**src/rtl/smartbing_lid_ctrl_if.sv**
```systemverilog
// rtl/smartbing_lid_ctrl_if.sv - sensor/actuator pin bundle for the lid controller
// Ports (signals):
//   sense_user, lim_open, lim_closed, fill_lo, fill_hi : raw asynchronous sensor pins
//   motor_open, motor_close                            : lid motor drive
//   full_lo, full_hi, alarm                            : indicators
//   state[2:0]                                         : debug view of the FSM state
// Modports: master = board/environment side, slave = controller side.
interface smartbing_lid_ctrl_if;
  logic       sense_user;
  logic       lim_open;
  logic       lim_closed;
  logic       fill_lo;
  logic       fill_hi;
  logic       motor_open;
  logic       motor_close;
  logic       full_lo;
  logic       full_hi;
  logic       alarm;
  logic [2:0] state;

  modport master (
    output sense_user, lim_open, lim_closed, fill_lo, fill_hi,
    input  motor_open, motor_close, full_lo, full_hi, alarm, state
  );

  modport slave (
    input  sense_user, lim_open, lim_closed, fill_lo, fill_hi,
    output motor_open, motor_close, full_lo, full_hi, alarm, state
  );
endinterface

```
**src/rtl/smartbing_lid_ctrl.sv**
```systemverilog
// rtl/smartbing_lid_ctrl.sv - SmartBing lid sequencing controller
// Ports:
//   clk   : system clock
//   rst_n : asynchronous active-low reset
//   io    : smartbing_lid_ctrl_if.slave (sensor inputs, motor/indicator/state outputs)
// Parameters: DEB_CYC debounce length, HOLD_CYC open dwell, TIMEOUT_CYC motion
// limit, ALARM_CYC full-bin alarm length.
module smartbing_lid_ctrl #(
  parameter int DEB_CYC     = 4,
  parameter int HOLD_CYC    = 1000,
  parameter int TIMEOUT_CYC = 2000,
  parameter int ALARM_CYC   = 500
) (
  input  logic               clk,
  input  logic               rst_n,
  smartbing_lid_ctrl_if.slave io
);

  typedef enum logic [2:0] {
    IDLE    = 3'd0,
    OPENING = 3'd1,
    HOLD    = 3'd2,
    CLOSING = 3'd3,
    DENY    = 3'd4,
    FAULT   = 3'd5
  } state_t;

  localparam logic [7:0]  DEB_Q    = 8'(DEB_CYC);
  localparam logic [15:0] HOLD_Q   = 16'(HOLD_CYC);
  localparam logic [15:0] TMO_LAST = 16'(TIMEOUT_CYC - 1);
  localparam logic [15:0] ALARM_Q  = 16'(ALARM_CYC);

  // Two-flop synchronisers; bit 1 is the synchronised value.
  logic [1:0] user_sync;
  logic [1:0] lopen_sync;
  logic [1:0] lclosed_sync;
  logic [1:0] flo_sync;
  logic [1:0] fhi_sync;

  logic s_user;
  logic s_lopen;
  logic s_lclosed;

  logic [7:0]  deb_cnt;
  logic        req;

  state_t      st;
  state_t      nxt_st;
  logic [15:0] tmo_cnt;
  logic [15:0] hold_cnt;
  logic [15:0] alarm_cnt;
  logic [15:0] nxt_tmo;
  logic [15:0] nxt_hold;
  logic [15:0] nxt_alarm;

  logic motor_open_q;
  logic motor_close_q;
  logic alarm_q;
  logic full_lo_q;
  logic full_hi_q;

  always_ff @(posedge clk or negedge rst_n) begin
    if (!rst_n) begin
      user_sync    <= 2'b00;
      lopen_sync   <= 2'b00;
      lclosed_sync <= 2'b00;
      flo_sync     <= 2'b00;
      fhi_sync     <= 2'b00;
    end else begin
      user_sync    <= {user_sync[0],    io.sense_user};
      lopen_sync   <= {lopen_sync[0],   io.lim_open};
      lclosed_sync <= {lclosed_sync[0], io.lim_closed};
      flo_sync     <= {flo_sync[0],     io.fill_lo};
      fhi_sync     <= {fhi_sync[0],     io.fill_hi};
    end
  end

  assign s_user    = user_sync[1];
  assign s_lopen   = lopen_sync[1];
  assign s_lclosed = lclosed_sync[1];

  // Debounce: saturating run-length of synchronised highs. Holding the
  // sensor keeps the counter parked at DEB_CYC, so req stays high.
  always_ff @(posedge clk or negedge rst_n) begin
    if (!rst_n) begin
      deb_cnt <= 8'd0;
    end else if (!s_user) begin
      deb_cnt <= 8'd0;
    end else if (deb_cnt != DEB_Q) begin
      deb_cnt <= deb_cnt + 8'd1;
    end
  end

  assign req = (deb_cnt == DEB_Q);

  // Next-state and counter update. Conflicting limit switches beat
  // everything, then timeout, then limit switches, then req.
  always_comb begin
    nxt_st    = st;
    nxt_tmo   = tmo_cnt;
    nxt_hold  = hold_cnt;
    nxt_alarm = alarm_cnt;
    if (st != FAULT && s_lopen && s_lclosed) begin
      nxt_st = FAULT;
    end else begin
      case (st)
        IDLE: begin
          if (req && full_hi_q) begin
            nxt_st    = DENY;
            nxt_alarm = ALARM_Q;
          end else if (req) begin
            nxt_st  = OPENING;
            nxt_tmo = 16'd0;
          end
        end
        OPENING: begin
          if (tmo_cnt == TMO_LAST) begin
            nxt_st = FAULT;
          end else if (s_lopen) begin
            nxt_st   = HOLD;
            nxt_hold = HOLD_Q;
          end else begin
            nxt_tmo = tmo_cnt + 16'd1;
          end
        end
        HOLD: begin
          if (req) begin
            nxt_hold = HOLD_Q;
          end else if (hold_cnt == 16'd0) begin
            nxt_st  = CLOSING;
            nxt_tmo = 16'd0;
          end else begin
            nxt_hold = hold_cnt - 16'd1;
          end
        end
        CLOSING: begin
          if (tmo_cnt == TMO_LAST) begin
            nxt_st = FAULT;
          end else if (s_lclosed) begin
            nxt_st = IDLE;
          end else if (req) begin
            // Someone is at the bin while it closes: reverse.
            nxt_st  = OPENING;
            nxt_tmo = 16'd0;
          end else begin
            nxt_tmo = tmo_cnt + 16'd1;
          end
        end
        DENY: begin
          // Leaving on the count of 1 gives exactly ALARM_CYC alarm cycles.
          if (alarm_cnt <= 16'd1) begin
            nxt_st    = IDLE;
            nxt_alarm = 16'd0;
          end else begin
            nxt_alarm = alarm_cnt - 16'd1;
          end
        end
        FAULT: begin
          nxt_st = FAULT;
        end
        default: begin
          nxt_st = IDLE;
        end
      endcase
    end
  end

  // State register with Moore outputs decoded from the next state, so the
  // outputs flip on the same edge as the state.
  always_ff @(posedge clk or negedge rst_n) begin
    if (!rst_n) begin
      st            <= IDLE;
      tmo_cnt       <= 16'd0;
      hold_cnt      <= 16'd0;
      alarm_cnt     <= 16'd0;
      motor_open_q  <= 1'b0;
      motor_close_q <= 1'b0;
      alarm_q       <= 1'b0;
      full_lo_q     <= 1'b0;
      full_hi_q     <= 1'b0;
    end else begin
      st            <= nxt_st;
      tmo_cnt       <= nxt_tmo;
      hold_cnt      <= nxt_hold;
      alarm_cnt     <= nxt_alarm;
      motor_open_q  <= (nxt_st == OPENING);
      motor_close_q <= (nxt_st == CLOSING);
      alarm_q       <= (nxt_st == DENY) || (nxt_st == FAULT);
      full_lo_q     <= flo_sync[1];
      full_hi_q     <= fhi_sync[1];
    end
  end

  assign io.motor_open  = motor_open_q;
  assign io.motor_close = motor_close_q;
  assign io.alarm       = alarm_q;
  assign io.full_lo     = full_lo_q;
  assign io.full_hi     = full_hi_q;
  assign io.state       = st;

endmodule

```
**src/flat_wrapper.sv**
```systemverilog
// flat-port wrapper written by rule: the top's interface ports become plain ports
module smartbing_lid_ctrl_flat 
#(
  parameter int DEB_CYC     = 4,
  parameter int HOLD_CYC    = 1000,
  parameter int TIMEOUT_CYC = 2000,
  parameter int ALARM_CYC   = 500
)
  (clk, rst_n, io_sense_user, io_lim_open, io_lim_closed, io_fill_lo, io_fill_hi, io_motor_open, io_motor_close, io_full_lo, io_full_hi, io_alarm, io_state);
  smartbing_lid_ctrl_if io_i ();
  input  logic clk;
  input  logic rst_n;
  input wire logic [$bits(io_i.sense_user)-1:0] io_sense_user;
  input wire logic [$bits(io_i.lim_open)-1:0] io_lim_open;
  input wire logic [$bits(io_i.lim_closed)-1:0] io_lim_closed;
  input wire logic [$bits(io_i.fill_lo)-1:0] io_fill_lo;
  input wire logic [$bits(io_i.fill_hi)-1:0] io_fill_hi;
  output wire logic [$bits(io_i.motor_open)-1:0] io_motor_open;
  output wire logic [$bits(io_i.motor_close)-1:0] io_motor_close;
  output wire logic [$bits(io_i.full_lo)-1:0] io_full_lo;
  output wire logic [$bits(io_i.full_hi)-1:0] io_full_hi;
  output wire logic [$bits(io_i.alarm)-1:0] io_alarm;
  output wire logic [$bits(io_i.state)-1:0] io_state;
  assign io_i.sense_user = io_sense_user;
  assign io_i.lim_open = io_lim_open;
  assign io_i.lim_closed = io_lim_closed;
  assign io_i.fill_lo = io_fill_lo;
  assign io_i.fill_hi = io_fill_hi;
  assign io_motor_open = io_i.motor_open;
  assign io_motor_close = io_i.motor_close;
  assign io_full_lo = io_i.full_lo;
  assign io_full_hi = io_i.full_hi;
  assign io_alarm = io_i.alarm;
  assign io_state = io_i.state;
  smartbing_lid_ctrl #(.DEB_CYC(DEB_CYC), .HOLD_CYC(HOLD_CYC), .TIMEOUT_CYC(TIMEOUT_CYC), .ALARM_CYC(ALARM_CYC)) u_core (.clk(clk), .rst_n(rst_n), .io(io_i));
endmodule
```
**config.mk**
```make
export PLATFORM = asap7
export DESIGN_NAME = smartbing_lid_ctrl_flat
export DESIGN_NICKNAME = d
export VERILOG_FILES = /design/src/rtl/smartbing_lid_ctrl_if.sv /design/src/rtl/smartbing_lid_ctrl.sv /design/src/flat_wrapper.sv
export SDC_FILE = /design/constraint.sdc
export NUM_CORES = 1
export LEC_CHECK = 0
export BUFFER_PORTS_ARGS = -buffer_cell BUFx2_ASAP7_75t_R
export CORE_AREA = 1 1 9.9 16.7
export CORNER = TC
export CTS_CLUSTER_SIZE = 40
export DETAILED_ROUTE_END_ITERATION = 16
export DIE_AREA = 0 0 10.9 17.7
export SLEW_MARGIN = 20
export SYNTH_ARGS = -nofsm -noshare
export SYNTH_HDL_FRONTEND = slang
export SYNTH_SLANG_ARGS = --single-unit
```
**constraint.sdc**
```tcl
# times in ps, capacitances in fF
create_clock -name clk -period 939 [get_ports clk]
set_clock_uncertainty 10 [all_clocks]
set_input_delay 187.8 -clock clk [delete_from_list [all_inputs] [get_ports clk]]
set_output_delay 187.8 -clock clk [all_outputs]
set_load 10 [all_outputs]
```
**asap7_excerpts/config.mk**
```make
# From asap7/config.mk (excerpt)
# The design's config.mk overrides what is set with ?=.
export DONT_USE_CELLS          = *x1p*_ASAP7* *xp*_ASAP7*
export DONT_USE_CELLS          += SDF* ICG*
export PLACE_DENSITY ?= 0.60
export MIN_ROUTING_LAYER       ?= M2
export MIN_CLK_ROUTING_LAYER   ?= M4
export MAX_ROUTING_LAYER       ?= M7
```
**asap7_excerpts/tech.lef**
```lef
# From asap7/lef/asap7_tech_1x_201209.lef (excerpt)
LAYER M1
  TYPE ROUTING ;
  DIRECTION VERTICAL ;
  PITCH 0.036 ;
  WIDTH 0.018 ;
END M1
LAYER M2
  TYPE ROUTING ;
  DIRECTION HORIZONTAL ;
  WIDTH 0.018 ;
  PITCH 0.045 0.036 ;
END M2
LAYER M3
  TYPE ROUTING ;
  DIRECTION VERTICAL ;
  PITCH 0.036 ;
  WIDTH 0.018 ;
END M3
LAYER M4
  TYPE ROUTING ;
  DIRECTION HORIZONTAL ;
  PITCH 0.048 ;
  WIDTH 0.024 ;
END M4
LAYER M5
  TYPE ROUTING ;
  DIRECTION VERTICAL ;
  PITCH 0.048 ;
  WIDTH 0.024 ;
END M5
LAYER M6
  TYPE ROUTING ;
  DIRECTION HORIZONTAL ;
  PITCH 0.064 ;
  WIDTH 0.032 ;
END M6
LAYER M7
  TYPE ROUTING ;
  DIRECTION VERTICAL ;
  PITCH 0.064 ;
  WIDTH 0.032 ;
  TYPE ROUTING ;
  DIRECTION VERTICAL ;
END M7
# From asap7/lef/asap7sc7p5t_28_R_1x_220121a.lef (excerpt)
SITE asap7sc7p5t
  CLASS CORE ;
  SIZE 0.054 BY 0.270 ;
END asap7sc7p5t
```
**asap7_excerpts/setRC.tcl**
```tcl
# From asap7/setRC.tcl (excerpt)
# Resistance in kohm and capacitance in fF, per um of wire. Final timing uses extracted values instead.
set_layer_rc -layer M2 -resistance 4.62311E-02 -capacitance 1.84542E-01
set_layer_rc -layer M3 -resistance 3.63251E-02 -capacitance 1.53955E-01
set_layer_rc -layer M4 -resistance 2.03083E-02 -capacitance 1.89434E-01
set_layer_rc -layer M5 -resistance 1.93005E-02 -capacitance 1.71593E-01
set_layer_rc -layer M6 -resistance 1.18619E-02 -capacitance 1.76146E-01
set_layer_rc -layer M7 -resistance 1.25311E-02 -capacitance 1.47030E-01
set_wire_rc -signal -resistance 3.23151E-02 -capacitance 1.73323E-01
set_wire_rc -clock -resistance 5.13971E-02 -capacitance 1.44549E-01
```
**asap7_excerpts/cells.lib**
```liberty
/* Parts of the Liberty data used for synthesis and timing (excerpt, values as in the source). It
   holds, for a selection of cell families, the type with the most total area after synthesis. It
   also covers part of the worst setup path after layout. Some of that path's arcs have their delay
   table, with only the index points near the path's slews and loads. All files have the units and
   conditions of the first. Everything else is left out. */
/* asap7/lib/NLDM/asap7sc7p5t_AO_RVT_TT_nldm_211120.lib.gz */
library (asap7sc7p5t_AO_RVT_TT_nldm_211120) {
  delay_model : table_lookup;
  capacitive_load_unit (1,ff);
  leakage_power_unit : "1pW";
  time_unit : "1ps";
  voltage_unit : "1V";
  nom_temperature : 25;
  nom_voltage : 0.7;
  operating_conditions (PVT_0P7V_25C) {
    process : 1;
    temperature : 25;
    voltage : 0.7;
  }
  cell (AO21x1_ASAP7_75t_R) {
    area : 0.08748;
    leakage_power () {
      value : 121.333;
    }
    pin (Y) {
      direction : output;
      function : "(A1 * A2) + (B)";
      max_capacitance : 46.08;
    }
    pin (A1) {
      direction : input;
      capacitance : 0.556025;
      rise_capacitance : 0.556025;
      fall_capacitance : 0.547479;
    }
    pin (A2) {
      direction : input;
      capacitance : 0.57002;
      rise_capacitance : 0.57002;
      fall_capacitance : 0.56961;
    }
    pin (B) {
      direction : input;
      capacitance : 0.570737;
      rise_capacitance : 0.56451;
      fall_capacitance : 0.570737;
    }
  }
}
/* asap7/lib/NLDM/asap7sc7p5t_INVBUF_RVT_TT_nldm_220122.lib.gz */
library (asap7sc7p5t_INVBUF_RVT_TT_nldm_211120) {
  lu_table_template (delay_template_7x7_x1) {
    variable_1 : input_net_transition;
    variable_2 : total_output_net_capacitance;
  }
  cell (BUFx2_ASAP7_75t_R) {
    area : 0.0729;
    pin (Y) {
      direction : output;
      function : "A";
      max_capacitance : 92.16;
      timing () {
        related_pin : "A";
        timing_sense : positive_unate;
        timing_type : combinational;
        cell_rise (delay_template_7x7_x1) {
          index_1 ("40, 80, 160");
          index_2 ("2.88, 5.76, 11.52");
          values ( \
            "31.04, 37.1229, 48.6769", \
            "38.488, 44.615, 56.2311", \
            "48.4698, 54.6971, 66.3408" \
          );
        }
      }
    }
    pin (A) {
      direction : input;
      capacitance : 0.534279;
      rise_capacitance : 0.534279;
      fall_capacitance : 0.53423;
    }
  }
  cell (INVx1_ASAP7_75t_R) {
    area : 0.04374;
    leakage_power () {
      value : 51.1588;
    }
    pin (Y) {
      direction : output;
      function : "!A";
      max_capacitance : 46.08;
    }
    pin (A) {
      direction : input;
      capacitance : 0.619928;
      rise_capacitance : 0.619928;
      fall_capacitance : 0.619647;
    }
  }
  cell (INVx2_ASAP7_75t_R) {
    area : 0.05832;
    pin (Y) {
      direction : output;
      function : "!A";
      max_capacitance : 92.16;
      timing () {
        related_pin : "A";
        timing_sense : negative_unate;
        timing_type : combinational;
        cell_rise (delay_template_7x7_x1) {
          index_1 ("40, 80, 160");
          index_2 ("2.88, 5.76");
          values ( \
            "20.0835, 27.8112", \
            "27.2426, 38.1003", \
            "36.9854, 52.263" \
          );
        }
      }
    }
    pin (A) {
      direction : input;
      capacitance : 1.19281;
      rise_capacitance : 1.19281;
      fall_capacitance : 1.19161;
    }
  }
}
/* asap7/lib/NLDM/asap7sc7p5t_SEQ_RVT_TT_nldm_220123.lib */
library (asap7sc7p5t_SEQ_RVT_TT_nldm_220123) {
  lu_table_template (delay_template_7x7) {
    variable_1 : input_net_transition;
    variable_2 : total_output_net_capacitance;
  }
  cell (DFFASRHQNx1_ASAP7_75t_R) {
    area : 0.37908;
    leakage_power () {
      value : 288.555;
    }
    pin (QN) {
      direction : output;
      function : "IQN";
      max_capacitance : 46.08;
      timing () {
        related_pin : "CLK";
        timing_sense : non_unate;
        timing_type : rising_edge;
        cell_fall (delay_template_7x7) {
          index_1 ("20, 40");
          index_2 ("5.76, 11.52");
          values ( \
            "85.7377, 107.359", \
            "91.4094, 113.046" \
          );
        }
      }
    }
    pin (CLK) {
      direction : input;
      capacitance : 0.462899;
      rise_capacitance : 0.462899;
      fall_capacitance : 0.461096;
    }
    pin (D) {
      direction : input;
      capacitance : 0.561679;
      rise_capacitance : 0.561679;
      fall_capacitance : 0.558755;
    }
    pin (RESETN) {
      direction : input;
      capacitance : 0.73979;
      rise_capacitance : 0.73979;
      fall_capacitance : 0.737324;
    }
    pin (SETN) {
      direction : input;
      capacitance : 1.07945;
      rise_capacitance : 1.07724;
      fall_capacitance : 1.07945;
    }
    ff (IQN,IQNN) {
      clear : "!SETN";
      clocked_on : "CLK";
      next_state : "!D";
      preset : "!RESETN";
    }
  }
}
```
Yosys cells after proc, flatten, opt, wreduce, memory -nomap -nowiden. Index checks and enable logic that the tools add are counted. W data, S select, Z words.

Bits in registers: 74.

Add/subtract/negate cells: 4. Order comparisons: 1. Eq/ne operators: 25. Muxes and demuxes: 31. Bitwise logic cells: 1. Reductions and logical operators: 12.

Operators with widths (number): $mux W16 (15); $pmux W16 S2 (2); $pmux W16 S4 (1); $sub A16 B1 Y16 const B (2); $mux W3 (10); $pmux W3 S6 (1); $add A16 B1 Y16 const B (1); $eq A16 B11 Y1 const B (1); $le A16 B1 Y1 const B (1); $logic_not A16 Y1 (1); $mux W8 (2); $ne A2 B2 Y1 const B (7); $eq A3 B3 Y1 const B (4); $reduce_and A10 Y1 (1); $eq A3 B2 Y1 const B (3); $add A8 B1 Y8 const B (1); $eq A8 B3 Y1 const B (1); $ne A2 B1 Y1 const B (4); $ne A8 B3 Y1 const B (1); $eq A3 B1 Y1 const B (2); $reduce_and A5 Y1 (1); $reduce_bool A2 Y1 (2); $reduce_bool A4 Y1 (1); $logic_and A1 B1 Y1 (3); 6 further kinds (6).

Longest topological paths before layout.
Depth after elaboration: 8. Mapped depth: 10. Gate-level depth less buffers: 7.

Worst setup path after synthesis. OpenSTA, ideal clock, no wires.

Path kind: register -> output. Start point: register u_core.io.alarm (netlist name). End point: output io_state[2]. Arrival: 159.5 ps. Required time: 741.2 ps. Slack: 581.7 ps. Stages on the path, launching flop included: 4. Buffers on the path: 2. Path through: DFFASRHQNx1 -> BUFx6f -> INVx2 -> BUFx2.

RTL lines: end: declaration (RTL line flat_wrapper.sv:23) `output wire logic [$bits(io_i.state)-1:0] io_state;`.

Worst setup path after layout.
Start point: register u_core.st[1] (netlist: u_core.io.state[1]). End point: output io_state[1].

RTL lines: start: declaration (RTL line smartbing_lid_ctrl.sv:47) `state_t st;`; start signal: assignment (RTL line smartbing_lid_ctrl.sv:182) `st <= nxt_st;`.

No word-level cell between the ends.

Use of the excerpt's cells after synthesis.
Instances and area: DFFASRHQNx1 (number 73, area 27.673 µm²); AO21x1 (number 34, area 2.974 µm²); INVx1 (number 55, area 2.406 µm²); BUFx2 (number 8, area 0.583 µm²); INVx2 (number 4, area 0.233 µm²); other types (38) (number 241, area 26.696 µm²); all cells (number 415, area 60.565 µm²).

Slew, load and delay along the final worst setup path. With extracted wires. A load is pins plus wire; the timer also models wire resistance, so a delay can differ from the table's value at that load.

Path kind: register -> output. Launch clock arrival: 63.3 ps.

Arc by arc: DFFASRHQNx1 (timing arc CLK -> QN, edges rise -> fall, wire delay to the input 0.0 ps, input slew 24.1 ps, load 9.82 fF, arc delay 101.6 ps); INVx2 (timing arc A -> Y, edges fall -> rise, wire delay to the input 1.4 ps, input slew 87.2 ps, load 5.44 fF, arc delay 37.6 ps); BUFx2 (timing arc A -> Y, edges rise -> rise, wire delay to the input 1.2 ps, input slew 46.3 ps, load 10.16 fF, arc delay 46.5 ps).

Arrival: 252.7 ps. Required time: 741.2 ps. Slack: 488.5 ps.

==> impl_metrics.ini <==
[run_status]
status = completed

[timing]
relSlewSlack_pct = 28.2
worst_slew_pin_slew_ps = 230
whs_ps = 35.5
fmax_mhz = 2220
drv_slew = 0
totalNegativeSetupSlack_ps = 0
rsz0062_at_grt = no
fin_crit_sh_pct = 48.0
final_hold_viol_count = 0
fin_crit_ps = 451
setup_viol = 0

[die]
fp-row-count = 57
die-width_um = 10.9
core_um2 = 136
die_h_um = 17.7
start_util_pct = 44.4
pin_count = 15
dieArea_um2 = 193

[cells_and_area]
drive_gt1_share_pct = 20.5
syn_to_final_growth_pct = 12.6
nNetsFinal = 504
num-fill-cells = 747
diodes = 0

[detailed_routing]
dr.pass1.iters = 3
drtIter0Drc = 112
wl_per_cell_um = 1.72
post-route-drc-count = 0
vias = 4093
ant_nets = 0
avgViaCountPerCell = 6.64
routed_wl_um = 1060

[clock_tree]
cts_tree = built
clk_path_buf_depth = 2
clock-sinks = 73
clkTransAtPathRegs_ps = 24
h-tree-depth = 3
postCtsSetupRepairBufs = 0
clk_latency_ps = 66
clockRootBuffer = BUFx4
ctsResizeCount = 0
cts_buffers = 9
cts_hold_buf = 0

[synthesis]
ys_seq_area_share_pct = 45.7
ys_seq_elements = 73
synth_compound_area_share_pct = 21.4
synth_comb_area_leader = simple AND/OR/NAND/NOR gates
synth_adder_area_share_pct = 0
ys.warnings.count = 1
ys_async_sr_fraction_pct = 100
synth-xor-area-share_pct = 1.32
ys.flop_type = DFFASRHQNx1
syn-cell-area_um2 = 60.6
yosys.area_share.simple_pct = 23.9
syn_inst = 415
ys_types = 43
avgSynthCellArea_um2 = 0.146

[worst_setup_path]
cp-end-kind = primary output
path_class = flip-flop to primary output
arrival_ps = 253
crit_fanout = 11
start_kind = flip-flop
worstPathRequired_ps = 741

[pwr]
p_int_w = 0.000141
ir_drop_mv = 1.14
seq_power_share_pct = 34.6
leakagePower_nw = 44.9
combPwrFrac_pct = 43.5
p_clk_share_pct = 21.9
power_switching_w = 0.000126
p_sw_share_pct = 47.2
power.density_mw_per_mm2 = 3910

[worst_hold_path]
hold_path_class = flip-flop to flip-flop

[grt]
grt.total_usage_pct = 6.89
grt_pass1_wl_um = 1780
grt_pass1_vias = 3823
grt_start_max_net_pins = 74
grt-ovfl-total = 0

[flow_run]
max_cap_viol_count = 0

[placed_design]
dp_hpwl_um = 763
gp_congestion = 0.544
port_buffers = 14
## final timing paths
kind	start	endpoint	slack, ps	cells after the start
max	u_core.io.state[1]	io_state[1]	488	2
min reg2reg	u_core.fhi_sync[0]	u_core.fhi_sync[1]	35	1
max reg2reg	u_core.alarm_cnt[8]	u_core.tmo_cnt[1]	517	7
min in group asynchronous	rst_n	u_core.alarm_cnt[10]	162	2
min	u_core.fhi_sync[0]	u_core.fhi_sync[1]	35	1
max in group asynchronous	rst_n	u_core.tmo_cnt[8]	701	2
## metrics by stage
step	util (%)	cells	worst slack, ps	area, µm²	power, W
floorplan	-	487	582	63.7	0.000201
global placement	48.7	600	530	66.4	0.000210
detailed placement	48.7	600	528	66.4	0.000210
CTS	50.0	616	489	68.2	0.000268
global route	50.0	616	478	68.2	0.000278
finish	50.0	616	488	68.2	0.000267
## synth_stat cells, types with 12 or more instances
cell type | number | area (µm²)
OR3x1 | 20 | 1.75
OAI22x1 | 15 | 2.19
OAI21x1 | 12 | 1.40
NAND2x1 | 21 | 1.84
DFFASRHQNx1 | 73 | 27.7
AO21x1 | 34 | 2.97
INVx1 | 55 | 2.41
AOI21x1 | 13 | 1.52
OA21x2 | 14 | 1.43
AND2x2 | 16 | 1.40
NOR2x1 | 12 | 1.05
AND4x1 | 14 | 1.43
AND3x1 | 23 | 2.01
## critical path, cell delays in order, from the launching register on
cell and delay [ps]:
DFFASRHQNx1 102, INVx2 38, BUFx2 47
## power by group through the flow
stage	Combinational (W)	Sequential (W)	Clock [W]
2_1_floorplan	0.000112	0.0000892	0
3_3_place_gp	0.000116	0.0000941	0
3_5_place_dp	0.000116	0.0000942	0
4_1_cts	0.000116	0.0000921	0.0000596
5_1_grt	0.000122	0.0000930	0.0000627
6_report	0.000116	0.0000922	0.0000584
## flip-flops by register name, summed over array words and instances (netlist names)
name,cells
u_core.alarm_cnt,16
u_core.deb_cnt,8
u_core.fhi_sync,2
u_core.flo_sync,2
u_core.hold_cnt,16
u_core.io.alarm,1
u_core.io.full_hi,1
u_core.io.full_lo,1
u_core.io.motor_close,1
u_core.io.motor_open,1
u_core.io.state,2
u_core.lclosed_sync,2
u_core.lopen_sync,2
u_core.tmo_cnt,16
u_core.user_sync,2
## cell families (layout without fill, tap and decap cells)
logic type	Yosys count	count (layout)
other cells	1	73
flops	73	73
compound gates	113	113
simple gates	146	146
xor+xnor	5	5
buf+inv	77	92
## cell usage in the layout, fill, tap and decap left out, types with 4 or more instances in the layout
cell type,netlist,final
DFFASRHQNx1,73,73
AO32x1,6,6
AND4x2,5,5
AO21x1,34,34
OAI22x1,15,15
XOR2x2,4,4
OR4x1,6,6
OA211x2,4,4
OA21x2,14,14
INVx2,4,4
OR3x1,20,20
AND4x1,14,14
AND2x2,16,16
OAI21x1,12,12
OA22x2,4,4
NOR2x1,12,12
OR2x2,10,10
TIEHIx1,1,73
AOI21x1,13,13
AND3x1,23,23
AND5x1,7,7
BUFx4,0,9
NAND2x1,21,21
BUFx2,8,14
INVx1,55,55
AOI211x1,5,5
## routing by layer
| layer | wire length (µm) | GRT usage [%] | share of wire [%] |
|---|---|---|---|
| M7 | 0 | 0 | 0 |
| M6 | 0 | 0 | 0 |
| M5 | 22 | 2.34 | 2.1 |
| M4 | 47 | 1.44 | 4.4 |
| M3 | 605 | 15.7 | 57 |
| M2 | 381 | 13.8 | 36 |
## final cells by class
type | instances | area [µm²] | share of cell area, %
Clock buffer | 9 | 0.919 | 1.35
Clock inverter | 7 | 0.860 | 1.26
Inverter | 60 | 2.76 | 4.04
Multi-Input combinational cell | 264 | 28.3 | 41.5
Sequential cell | 73 | 27.7 | 40.6
Tap cell | 114 | 3.32 | 4.87
Tie cell | 73 | 3.19 | 4.68
Timing Repair Buffer | 16 | 1.20 | 1.75
No activity file was read; power rests on OpenSTA's default activity.
